[config.mk]
export PLATFORM = asap7
export DESIGN_NAME = prog_loader_flat
export DESIGN_NICKNAME = d
export VERILOG_FILES = /design/src/rtl/prog_loader_if.sv /design/src/rtl/prog_loader.sv /design/src/flat_wrapper.sv
export SDC_FILE = /design/constraint.sdc
export NUM_CORES = 1
export LEC_CHECK = 0
export BUFFER_PORTS_ARGS = -buffer_cell BUFx2_ASAP7_75t_R
export CAP_MARGIN = 20
export CORE_AREA = 1 1 16.7 13.8
export CORNER = TC
export CTS_CLUSTER_DIAMETER = 50
export DETAILED_ROUTE_END_ITERATION = 16
export DIE_AREA = 0 0 17.7 14.8
export PLACE_DENSITY = 0.6
export SETUP_SLACK_MARGIN = 5.0
export SLEW_MARGIN = 5
export SYNTH_ARGS = -nofsm -noshare
export SYNTH_HDL_FRONTEND = slang
export SYNTH_SLANG_ARGS = --single-unit
[constraint.sdc]
# times in ps, capacitances in fF
create_clock -name clk -period 410 [get_ports clk]
set_input_delay 123 -clock clk [delete_from_list [all_inputs] [get_ports clk]]
set_output_delay 123 -clock clk [all_outputs]
set_load 2 [all_outputs]
[src/rtl/prog_loader_if.sv]
// Serial-in / BRAM-write bus of the program loader, plus the CPU status lines.
`timescale 1ns/1ps
interface prog_loader_if;
  logic       rx;
  logic [7:0] ram_addr;
  logic [7:0] ram_data;
  logic       ram_we;
  logic       cpu_hold;
  logic       load_done;
  logic       load_err;
  logic [7:0] byte_cnt;

  modport master (
    input  rx,
    output ram_addr, ram_data, ram_we, cpu_hold, load_done, load_err, byte_cnt
  );

  modport slave (
    output rx,
    input  ram_addr, ram_data, ram_we, cpu_hold, load_done, load_err, byte_cnt
  );
endinterface

[src/rtl/prog_loader.sv]
// UART-framed bootstrap writer for the program BRAM; holds the CPU until a verified load.
// Optional inter-byte timeout enabled by defining LOADER_TIMEOUT_EN.
`timescale 1ns/1ps
module prog_loader #(
  parameter int unsigned CLK_DIV     = 434,
  parameter logic [7:0]  BASE_ADDR   = 8'h00,
  parameter int unsigned TIMEOUT_CYC = 2_000_000
) (
  input  logic          clk,
  input  logic          rst,
  prog_loader_if.master bus
);

  typedef enum logic [1:0] {RX_IDLE, RX_START, RX_DATA, RX_STOP} rx_state_t;
  typedef enum logic [2:0] {ST_IDLE, ST_LEN, ST_DATA, ST_SUM, ST_DONE} frame_state_t;

  localparam logic [15:0] HALF_M1   = 16'(CLK_DIV / 2 - 1);
  localparam logic [15:0] FULL_M1   = 16'(CLK_DIV - 1);
  localparam logic [7:0]  SYNC_BYTE = 8'hA5;

  logic         r_rx_meta, r_rx_sync, r_rx_prev;
  rx_state_t    r_rx_st;
  logic [15:0]  r_baud;
  logic [2:0]   r_bit;
  logic [7:0]   r_shift;
  logic         r_rx_valid, r_rx_ferr;
  logic [7:0]   r_rx_byte;

  frame_state_t r_st;
  logic [7:0]   r_ram_addr, r_ram_data, r_byte_cnt, r_sum;
  logic         r_ram_we, r_cpu_hold, r_load_done, r_load_err;
  logic [8:0]   r_remain;
  logic         w_in_frame, w_timeout;

  always_ff @(posedge clk) begin
    if (rst) begin
      r_rx_meta <= 1'b1;
      r_rx_sync <= 1'b1;
      r_rx_prev <= 1'b1;
    end else begin
      r_rx_meta <= bus.rx;
      r_rx_sync <= r_rx_meta;
      r_rx_prev <= r_rx_sync;
    end
  end

  always_ff @(posedge clk) begin
    if (rst) begin
      r_rx_st    <= RX_IDLE;
      r_baud     <= '0;
      r_bit      <= '0;
      r_shift    <= '0;
      r_rx_valid <= 1'b0;
      r_rx_ferr  <= 1'b0;
      r_rx_byte  <= '0;
    end else begin
      r_rx_valid <= 1'b0;
      r_rx_ferr  <= 1'b0;
      case (r_rx_st)
        RX_IDLE: begin
          r_baud <= '0;
          r_bit  <= '0;
          if (r_rx_prev && !r_rx_sync) r_rx_st <= RX_START;
        end
        RX_START: begin
          if (r_baud == HALF_M1) begin
            r_baud  <= '0;
            r_rx_st <= r_rx_sync ? RX_IDLE : RX_DATA;
          end else begin
            r_baud <= r_baud + 16'd1;
          end
        end
        RX_DATA: begin
          if (r_baud == FULL_M1) begin
            r_baud  <= '0;
            r_shift <= {r_rx_sync, r_shift[7:1]};
            r_bit   <= r_bit + 3'd1;
            if (r_bit == 3'd7) r_rx_st <= RX_STOP;
          end else begin
            r_baud <= r_baud + 16'd1;
          end
        end
        RX_STOP: begin
          if (r_baud == FULL_M1) begin
            r_baud  <= '0;
            r_rx_st <= RX_IDLE;
            if (r_rx_sync) begin
              r_rx_valid <= 1'b1;
              r_rx_byte  <= r_shift;
            end else begin
              r_rx_ferr <= 1'b1;
            end
          end else begin
            r_baud <= r_baud + 16'd1;
          end
        end
        default: r_rx_st <= RX_IDLE;
      endcase
    end
  end

  assign w_in_frame = (r_st == ST_LEN) || (r_st == ST_DATA) || (r_st == ST_SUM);

`ifdef LOADER_TIMEOUT_EN
  logic [31:0] r_to_cnt;

  always_ff @(posedge clk) begin
    if (rst || r_rx_valid || !w_in_frame) r_to_cnt <= '0;
    else                                  r_to_cnt <= r_to_cnt + 32'd1;
  end

  assign w_timeout = w_in_frame && !r_rx_valid && (r_to_cnt >= 32'(TIMEOUT_CYC - 1));
`else
  logic w_unused_timeout;
  assign w_unused_timeout = (TIMEOUT_CYC != 0);
  assign w_timeout        = 1'b0;
`endif

  always_ff @(posedge clk) begin
    if (rst) begin
      r_st        <= ST_IDLE;
      r_ram_addr  <= BASE_ADDR;
      r_ram_data  <= '0;
      r_ram_we    <= 1'b0;
      r_cpu_hold  <= 1'b1;
      r_load_done <= 1'b0;
      r_load_err  <= 1'b0;
      r_byte_cnt  <= '0;
      r_sum       <= '0;
      r_remain    <= '0;
    end else begin
      r_ram_we <= 1'b0;
      if (r_ram_we) r_ram_addr <= r_ram_addr + 8'd1;
      if (w_timeout) begin
        r_load_err <= 1'b1;
        r_st       <= ST_IDLE;
      end else if (r_rx_ferr) begin
        // Framing errors only abort a frame in progress; an idle or loaded state is left alone.
        if (w_in_frame) r_st <= ST_IDLE;
      end else if (r_rx_valid) begin
        case (r_st)
          ST_IDLE, ST_DONE: begin
            if (r_rx_byte == SYNC_BYTE) begin
              r_load_done <= 1'b0;
              r_load_err  <= 1'b0;
              r_cpu_hold  <= 1'b1;
              r_byte_cnt  <= '0;
              r_ram_addr  <= BASE_ADDR;
              r_sum       <= '0;
              r_st        <= ST_LEN;
            end
          end
          ST_LEN: begin
            r_remain <= (r_rx_byte == 8'd0) ? 9'd256 : {1'b0, r_rx_byte};
            r_st     <= ST_DATA;
          end
          ST_DATA: begin
            r_ram_data <= r_rx_byte;
            r_ram_we   <= 1'b1;
            r_sum      <= r_sum + r_rx_byte;
            r_byte_cnt <= r_byte_cnt + 8'd1;
            r_remain   <= r_remain - 9'd1;
            if (r_remain == 9'd1) r_st <= ST_SUM;
          end
          ST_SUM: begin
            if (r_rx_byte == r_sum) begin
              r_load_done <= 1'b1;
              r_cpu_hold  <= 1'b0;
              r_st        <= ST_DONE;
            end else begin
              r_load_err <= 1'b1;
              r_st       <= ST_IDLE;
            end
          end
          default: r_st <= ST_IDLE;
        endcase
      end
    end
  end

  assign bus.ram_addr  = r_ram_addr;
  assign bus.ram_data  = r_ram_data;
  assign bus.ram_we    = r_ram_we;
  assign bus.cpu_hold  = r_cpu_hold;
  assign bus.load_done = r_load_done;
  assign bus.load_err  = r_load_err;
  assign bus.byte_cnt  = r_byte_cnt;

endmodule

[src/flat_wrapper.sv]
// flat-port wrapper written by rule: the top's interface ports become plain ports
module prog_loader_flat 
#(
  parameter int unsigned CLK_DIV     = 434,
  parameter logic [7:0]  BASE_ADDR   = 8'h00,
  parameter int unsigned TIMEOUT_CYC = 2_000_000
)
  (clk, rst, bus_rx, bus_ram_addr, bus_ram_data, bus_ram_we, bus_cpu_hold, bus_load_done, bus_load_err, bus_byte_cnt);
  prog_loader_if bus_i ();
  input  logic clk;
  input  logic rst;
  input wire logic [$bits(bus_i.rx)-1:0] bus_rx;
  output wire logic [$bits(bus_i.ram_addr)-1:0] bus_ram_addr;
  output wire logic [$bits(bus_i.ram_data)-1:0] bus_ram_data;
  output wire logic [$bits(bus_i.ram_we)-1:0] bus_ram_we;
  output wire logic [$bits(bus_i.cpu_hold)-1:0] bus_cpu_hold;
  output wire logic [$bits(bus_i.load_done)-1:0] bus_load_done;
  output wire logic [$bits(bus_i.load_err)-1:0] bus_load_err;
  output wire logic [$bits(bus_i.byte_cnt)-1:0] bus_byte_cnt;
  assign bus_i.rx = bus_rx;
  assign bus_ram_addr = bus_i.ram_addr;
  assign bus_ram_data = bus_i.ram_data;
  assign bus_ram_we = bus_i.ram_we;
  assign bus_cpu_hold = bus_i.cpu_hold;
  assign bus_load_done = bus_i.load_done;
  assign bus_load_err = bus_i.load_err;
  assign bus_byte_cnt = bus_i.byte_cnt;
  prog_loader #(.CLK_DIV(CLK_DIV), .BASE_ADDR(BASE_ADDR), .TIMEOUT_CYC(TIMEOUT_CYC)) u_core (.clk(clk), .rst(rst), .bus(bus_i));
endmodule
==> metrics.yaml, run 1 <==
outcome: "finished, final reports clean"
htree_levels: 3
cts_buffer_depth: 2
cts_setup_buffers: 0
cts_tree: "done"
path_clk_slew_ps: 32
via_per_inst: 7.15
required_ps: 471
synth_top_area_share_pct: 38.6
maxCapViolations: 0
grt_pass1_vias: 4203
clock-sinks: 90
synth-seq-cells: 90
nNetsFinal: 552
io_buffers: 30
critPathCaptureType: "flip-flop"
instances_no_fill: 647
path_class: "flip-flop to flip-flop"
period_needed_ps: 337
grt_usage_pct: 5.88
antenna_cells: 0
initial_utilization_pct: 34.2
dieArea_um2: 262
synth.largest_area_cell: "DFFHQNx1"
seq_area_frac_synth_pct: 38.6
grt_use_m2_pct: 13.6
tns_ps: 0
drtPass1Iterations: 4
finalClockSkew_ps: 6.60
max_freq_mhz: 2970
seq_area_um2: 26.2
fillers: 919
num_vias: 4627
fin_area_um2: 73.6
clk_latency_ps: 69
die_w_um: 17.7
fin_hold_ws_ps: 45.2
post_dp_cell_area_um2: 71.2
tightest_slew_ps: 141
grt_util_m4_pct: 1.93
ys_top_cells_by_area: "DFFHQNx1 39%, NAND2x1 5.8%, OA211x2 5.7%"
final_layout_size_suffix_gt1_share_pct: 30.2
multi_input_area_um2: 36.7
synthesis.nets: 536
ir_worst_vdd_mv: 2.06
grt_max_degree: 31
worst-path-max-fanout: 7
p_per_area_nw_per_um2: 5890
min_path_cells: 1
rsz0062_at_grt: "false"
synth_most_common_cell: "DFFHQNx1"
yosysWarningCount: 1
wl_per_cell_um: 1.93
setup_violations: 0
syn_to_final_growth_pct: 8.28
hold_path_class: "flip-flop to flip-flop"
synth_cell_type_count: 35
busiest_layer: "M2"
gr-usage-m3_pct: 11.7
place_inst: 631
finalPower_mw: 0.434
cp-start-kind: "flip-flop"
core_um2: 199
routed_wl_um: 1250
drt_iter0_markers: 112
synthesis.area_um2: 68.0
drc: 0
synth_ff_type: "DFFHQNx1"
finalCritPeriodShare_pct: 82.1
synthTopCellsByCount: "90 x DFFHQNx1, 66 x INVx1, 45 x NAND2x1, 37 x OR3x1, 33 x OA211x2"
std_cell_rows: 47
postSynthCellCount: 532
ant_nets: 0
async_flop_share_pct: 0
ios: 31
hold_violations: 0
cts_hold_buffers: 0
arrival_ps: 397
die_y_um: 14.8
drv_slew: 0
place.gp.congestion: 0.567
max_slew_margin_pct: 56.0
cts_resized: 0
reg2reg_depth: 5
grt_pass1_wl_um: 2010
p_leak_nw: 71.6
dp_hpwl_um: 889
root_buffer: "BUFx4"
cts_buffers: 9
syn_avg_cell_area_um2: 0.128
grt-ovfl-total: 0
-- logic make-up after synthesis --
family | Yosys count | share of synthesized area [%]
buffers and inverters | 96 | 7.50
flip-flops | 90 | 38.6
AO/OA/AOI/OAI | 121 | 20.7
adder cells (fa/ha/maj) | 5 | 1.07
XOR/XNOR | 18 | 4.25
AND/OR/NAND/NOR | 202 | 27.9
-- stage by stage --
step,utilization (%),setup slack (ps)
2_1_floorplan,-,89.5
5_1_grt,37.1,63.5
3_3_place_gp,35.8,66.5
4_1_cts,37.1,72.7
3_5_place_dp,35.8,65.3
6_report,37.1,73.3
-- power by group --
part | internal (mW) | switching [mW] | leakage [nW]
logic | 0.00199 | 0.00533 | 49.6
registers | 0.258 | 0.000550 | 19.7
clock network | 0.0552 | 0.113 | 2.36
total | 0.315 | 0.118 | 71.6
-- final cells by class --
class	instances	area share (%)
repair buffers	35	3.64
clock buffers	9	1.25
clock inverters	7	2.04
inverters	66	3.92
flip-flops and latches	90	35.6
multi-input cells	346	49.8
well taps	94	3.72
-- worst max-delay path, stage by stage (launching register included) --
cell,delay (ps)
DFFHQNx1,78
OR5x1,63
OR5x1,71
OR4x1,57
XOR2x2,40
AND2x2,19
-- cells in the final DEF, fill, tap and decap left out, types with 2 or more instances in the layout --
master	instances
AOI211x1	6
NOR3x1	4
OA31x2	2
BUFx3	4
NAND2x1	45
AO32x1	3
XOR2x2	8
OR4x1	7
OR5x1	4
XNOR2x2	10
AO21x1	20
NOR2x1	15
OR2x2	12
BUFx2	30
INVx1	66
AND5x1	10
AND3x1	32
INVx6	2
OR3x1	37
OA211x2	33
AND4x1	10
OAI21x1	10
AND2x2	22
DFFHQNx1	90
OA21x2	21
AOI21x1	19
AO22x1	3
MAJx2	4
NAND3x1	2
BUFx4	9
-- layer usage --
layer / vias to the layer above / wire length [um]
M3: 194 / 607
M7: - / 0
M2: 2538 / 538
M4: 24 / 83
M1: 1871 / -
M5: 0 / 20
M6: 0 / 0
-- final timing paths --
path                                  startpoint           endpoint  slack (ps)
worst max-delay path            u_core.r_baud[0]  u_core.r_baud[14]          73
worst min-delay path            u_core.r_rx_meta   u_core.r_rx_sync          45
worst max register to register  u_core.r_baud[0]  u_core.r_baud[14]          73
worst min register to register  u_core.r_rx_meta   u_core.r_rx_sync          45
-- flip-flops by register name, indices dropped and copies added, names as in the netlist, 2 cells and up --
name	cells
u_core.r_sum	8
u_core.r_baud	16
u_core.bus.ram_addr	8
u_core.r_rx_byte	8
u_core.r_bit	3
u_core.bus.ram_data	8
u_core.r_st	3
u_core.r_shift	8
u_core.r_rx_st	2
u_core.r_remain	9
u_core.bus.byte_cnt	8
(Power assumes the default switching activity.)
==> run 2, diff against run 1 <==
Settings changed: PLACE_DENSITY 0.6 to 0.61.
Clock period 410 ps to 300 ps, I/O delays scaled along.
==> run 2 against run 1 <==
  * Global-route usage increased by 0.26 points
  * Wire length increased by 3.4%
  * Critical endpoint is now u_core.r_sum[7]
  * Critical path depth unchanged
  * Clock-buffer cell count increased by 1
  * Clock skew decreased by 0.93 ps
  * Sequential power increased by 37%
  * Sequential share of layout area decreased by 1.7 points
  * Largest cell class unchanged
  * Total power increased by 38%
  * Largest power group unchanged
==> metrics.yaml, run 2 (synthesis gave the netlist of run 1 again) <==
outcome: "finished, final reports clean"
largest_register_ffs: 16  # unchanged
r2r_slack_ps: 11  # -62 ps
std_cell_rows: 47  # unchanged
grt_pass1_vias: 4389  # +4.4%
arrival_ps: 353  # -44 ps
ios: 31  # unchanged
finalCritPeriodShare_pct: 96.3  # +14 points
initial_utilization_pct: 34.2  # unchanged
final_layout_size_suffix_gt1_share_pct: 35.5  # +5.3 points
htree_levels: 3  # unchanged
drc: 0  # unchanged
cts_hold_buffers: 0  # unchanged
dp_hpwl_um: 969  # +9.0%
period_needed_ps: 289  # -47.8 ps
clk_latency_ps: 69  # about the same
path_class: "flip-flop to flip-flop"
ir_worst_vdd_mv: 2.65  # +29%
top_register: "u_core.r_baud"
wl_m4_um: 88  # +6.0%
root_buffer: "BUFx4"
setup_ws_ps: 11.1  # -62.2 ps
die_w_um: 17.7  # unchanged
required_ps: 364  # -106 ps
clock-sinks: 90  # unchanged
num_vias: 4891  # +5.7%
finalClockSkew_ps: 5.66  # -0.933 ps
nNetsFinal: 593  # +7.4%
p_switching_mw: 0.156  # +32%
reg_top3: "u_core.r_baud x16, u_core.r_remain x9"
final_common_cell: "DFFHQNx1"
slowest_delay_ps: 71  # -7 ps
grt_pass1_wl_um: 2110  # +4.6%
dpl_worst_slack_ps: 11.3  # -54.0 ps
p_per_area_nw_per_um2: 7710  # +31%
hold_path_class: "primary input to flip-flop"
cts_buffers: 9  # unchanged
grt_usage_pct: 6.15  # +0.26 points
m3RoutedLength_um: 623  # +2.6%
p_int_mw: 0.441  # +40%
via_per_inst: 7.11  # -0.59%
routed_wl_um: 1290  # +3.4%
cp_slowest_cell: "DFFHQNx1"
io_buffers: 30  # unchanged
grt-ovfl-total: 0  # unchanged
cts_buffer_depth: 2  # unchanged
final_cell_mix: "88 x DFFHQNx1, 66 x INVx1, 45 x NAND2x1"
clockPowerShare_pct: 39.0  # +0.3 points
setup_violations: 0  # unchanged
cp-start-kind: "flip-flop"
core_um2: 199  # unchanged
p_sw_share_pct: 26.1  # -1.2 points
rsz0062_at_grt: "false"
place.gp.congestion: 0.571  # +0.74%
power_frac_seq_pct: 59.2  # -0.4 points
hold_violations: 0  # unchanged
dieArea_um2: 262  # unchanged
drt_iter0_markers: 134  # +20%
worst-path-max-fanout: 5  # -2
max_freq_mhz: 3460  # +17%
tightest_slew_ps: 115  # -26.2 ps
p_leak_nw: 80.5  # +12%
antenna_cells: 0  # unchanged
grt_max_degree: 21  # -32%
drtPass1Iterations: 4  # unchanged
critPathCaptureType: "flip-flop"
cts_tree: "done"
die_y_um: 14.8  # unchanged
wirelength_m2_um: 560  # +4.1%
ant_nets: 0  # unchanged
syn_to_final_growth_pct: 13.9
max_slew_margin_pct: 64.2  # +8.2 points
fin_util_pct: 39.0  # +1.9 points
drv_slew: 0  # unchanged
path_clk_slew_ps: 31  # about the same
cp_cell_sequence: "OA211x2 > OR5x1 > AO32x1 > AND5x1 > OR4x1"
maxCapViolations: 0  # unchanged
pwr-share-comb_pct: 1.8  # about the same
wl_per_cell_um: 1.88  # -2.8%
-- run 2: changes by cell type in the layout (fill, tap and decap cells not counted), sizes merged --
cell  delta
BUF     +42
INV      -1
-- run 2: layer usage --
layer	up-vias	global-route usage, %	share of wire (%)
M7	-	0	0
M6	0	0	0
M5	3	1.27	1.3
M4	26	1.84	6.8
M3	212	12.1	48
M2	2697	14.6	43
M1	1953	-	-
-- run 2: layout make-up --
type / count / area [um^2]
Clock inverter: 6 / 1.36
Sequential cell: 90 / 26.3
Clock buffer: 10 / 1.12
Multi-Input combinational cell: 346 / 36.7
Tap cell: 94 / 2.74
Timing Repair Buffer: 76 / 6.39
Inverter: 66 / 2.89
Fill cell: 927 / 121
-- run 2: path summary, 6_finish.rpt --
check / from / end / cells after the start
worst min-delay path: bus_rx / u_core.r_rx_meta / 2
worst max-delay path: u_core.r_rx_byte[1] / u_core.r_sum[7] / 5
worst min register to register: u_core.r_rx_meta / u_core.r_rx_sync / 1
worst max register to register: u_core.r_rx_byte[1] / u_core.r_sum[7] / 5
-- run 2: what timing repair did --
| item | in CTS | in global routing |
|---|---|---|
| hold endpoints to repair | 0 | 0 |
| resized for setup | 0 | 3 |
| setup buffers | 0 | 4 |
| setup endpoints to repair | 0 | 9 |
-- run 2: power groups by stage --
stage          combinational, mW  sequential [mW]  clock [mW]
2_1_floorplan            0.00867            0.369           0
3_3_place_gp              0.0110            0.369           0
3_5_place_dp              0.0111            0.369           0
4_1_cts                   0.0112            0.353       0.236
5_1_grt                   0.0117            0.353       0.247
6_report                  0.0110            0.353       0.233
-- run 2: through the flow --
stage,cells,hold WS (ps),cell area [um^2],TNS [ps],power (mW)
CTS,684,39.7,77.0,0,0.601
global placement,668,46.9,74.6,0,0.380
detailed placement,668,46.5,74.6,0,0.380
global route,688,36.9,77.4,0,0.612
floorplan,532,45.7,68.0,-28.1,0.378
finish,688,41.8,77.4,0,0.597
-- run 2: critical path: cells and delay by family, from the launching register on --
| kind | cells | cell delay (ps) |
|---|---|---|
| AOI/OAI and AO/OA | 2 | 92 |
| DFF | 1 | 71 |
| and+or+nand+nor | 3 | 123 |
==> run 3, diff against run 2 <==
Settings changed: CORE_AREA 1 1 16.7 13.8 to 1 1 18 14.8, DIE_AREA 0 0 17.7 14.8 to 0 0 19 15.8, PLACE_DENSITY 0.61 to 0.55.
==> run 3 against run 2 <==
  * Sequential share of layout area rose by 0.058 points
  * Clock-buffer cell count shrank 1
  * Cell count stayed put
  * Critical path depth unchanged
  * Maximum frequency down 2.3%
  * Sequential power about the same
  * Cell area down 0.28%
  * Flip-flop and latch count unchanged
  * Setup slack got worse by 6.9 ps
  * Largest power group unchanged
==> metrics.yaml, run 3 (synthesis gave the netlist of run 1 again) <==
outcome: "finished, final reports clean"
crit-reg2reg-launch: "u_core.r_rx_byte[2]"
cp-start-kind: "flip-flop"
grt_pass1_wl_um: 2150  # +2.2%
fillers: 1061  # +14%
initial_utilization_pct: 29.7  # -4.5 points
num_vias: 4860  # -0.63%
std_cell_rows: 50  # +6.4%
place.gp.congestion: 0.598  # +4.7%
r2r_slack_ps: 4  # -7 ps
io_buffers: 30  # unchanged
required_ps: 366  # about the same
reg2reg_depth: 5  # unchanged
final_cell_mix: "90 x DFFHQNx1, 66 x INVx1, 44 x NAND2x1"
finalPower_mw: 0.595  # -0.29%
period_needed_ps: 296  # +6.90 ps
multi_input_area_um2: 36.7  # +0.16%
p_per_area_nw_per_um2: 7710  # about the same
critPathCaptureType: "flip-flop"
root_buffer: "BUFx4"
dieArea_um2: 300  # +15%
antenna_cells: 0  # unchanged
drc: 0  # unchanged
fin_hold_ws_ps: 39.1  # -2.66 ps
ant_nets: 0  # unchanged
wl_per_cell_um: 1.92  # +2.3%
grt_usage_pct: 5.47  # -0.67 points
grt_pass1_vias: 4525  # +3.1%
min_path_cells: 2  # unchanged
worstReg2RegEnd: "u_core.r_sum[7]"
drtPass1Iterations: 4  # unchanged
largest_register_ffs: 16  # unchanged
max_slew_margin_pct: 72.3  # +8.2 points
grt-ovfl-total: 0  # unchanged
hold_path_class: "primary input to flip-flop"
cts_tree: "done"
final_layout_size_suffix_gt1_share_pct: 34.7  # -0.83 points
rsz0062_at_grt: "true"
ir_worst_vdd_mv: 2.20  # -17%
tightest_slew_ps: 88.6  # -26.1 ps
finalCritPeriodShare_pct: 98.6  # +2.3 points
arrival_ps: 362  # +8 ps
clk_latency_ps: 69  # about the same
reg_top3: "u_core.r_baud x16, u_core.r_remain x9"
top_register: "u_core.r_baud"
grt_max_degree: 30  # +43%
nNetsFinal: 587  # -1.0%
drt_iter0_markers: 122  # -9.0%
max_freq_mhz: 3380  # -2.3%
ios: 31  # unchanged
final_common_cell: "DFFHQNx1"
maxCapViolations: 0  # unchanged
worst-path-max-fanout: 7  # +2
die_w_um: 19  # +7.3%
finalClockSkew_ps: 7.17  # +1.51 ps
dp_hpwl_um: 989  # +2.1%
via_per_inst: 7.06  # -0.63%
path_class: "flip-flop to flip-flop"
routed_wl_um: 1320  # +2.3%
cts_buffer_depth: 2  # unchanged
cts_buffers: 9  # unchanged
clock-sinks: 90  # unchanged
core_um2: 229  # +15%
seq_area_um2: 26.2  # -0.11%
path_clk_slew_ps: 34  # +3 ps
drv_slew: 0  # unchanged
htree_levels: 3  # unchanged
p_leak_nw: 79.1  # -1.7%
min_from: "bus_rx"
hold_violations: 0  # unchanged
syn_to_final_growth_pct: 13.6
setup_violations: 0  # unchanged
die_y_um: 15.8  # +6.8%
min_to: "u_core.r_rx_meta"
tns_ps: 0  # unchanged
[run 3: cell count changes in the layout (fill, tap and decap cells not counted), sizes merged]
cell and change:
BUF -7, CKINVDC +1
[run 3: worst max-delay path by stage]
| stage | from | depth (start not counted) | slack, ps | end |
|---|---|---|---|---|
| 2_1_floorplan | u_core.r_baud[0] | 5 | -18 | u_core.r_baud[14] |
| 3_3_place_gp | u_core.r_baud[14] | 4 | 10 | u_core.r_rx_byte[1] |
| 3_5_place_dp | u_core.r_baud[14] | 4 | 7 | u_core.r_rx_byte[1] |
| 4_1_cts | u_core.r_rx_byte[2] | 5 | 7 | u_core.r_sum[7] |
| 5_1_grt | u_core.r_rx_byte[2] | 5 | 0.7 | u_core.r_sum[7] |
| 6_report | u_core.r_rx_byte[2] | 5 | 4 | u_core.r_sum[7] |
[run 3: report_power, final]
part	internal [mW]	switching, mW	leakage [nW]
logic	0.00282	0.00749	57.1
clock network	0.0758	0.156	2.33
registers	0.352	0.000621	19.7
[run 3: per-layer routing]
metal	wire, um	up-vias	track usage (%)
M7	0	-	0
M6	0	0	0
M5	25	0	1.30
M4	86	32	1.59
M3	634	201	10.8
M2	574	2686	12.9
M1	-	1941	-
[run 3: repair_timing]
action	in CTS	in global routing
setup endpoints to repair	0	9
setup buffers	0	3
hold buffers	0	0
resized for setup	0	2
[run 3: worst max-delay path, cell delays in order (launching register included)]
cell,delay [ps]
DFFHQNx1,79
OA222x2,43
OR5x1,57
AO32x1,44
AND5x1,32
OR4x1,35
[run 3: cell type report]
| cell class | count | share of cell area [%] |
|---|---|---|
| clock buffers | 9 | 1.19 |
| clock inverters | 7 | 2.23 |
| inverters | 66 | 3.74 |
| multi-input cells | 346 | 47.6 |
| flip-flops and latches | 90 | 34.0 |
| well taps | 100 | 3.78 |
| repair buffers | 70 | 7.52 |
[run 3: through the flow]
| step | worst slack [ps] | instance area (um^2) | util (%) | std cells |
|---|---|---|---|---|
| finish | 4.21 | 77.2 | 33.7 | 688 |
| global route | 0.659 | 77.2 | 33.7 | 688 |
| CTS | 6.50 | 76.9 | 33.6 | 685 |
| detailed placement | 6.96 | 74.2 | 32.4 | 669 |
| global placement | 10.0 | 74.2 | 32.4 | 669 |
| floorplan | -18.3 | 68.0 | - | 532 |
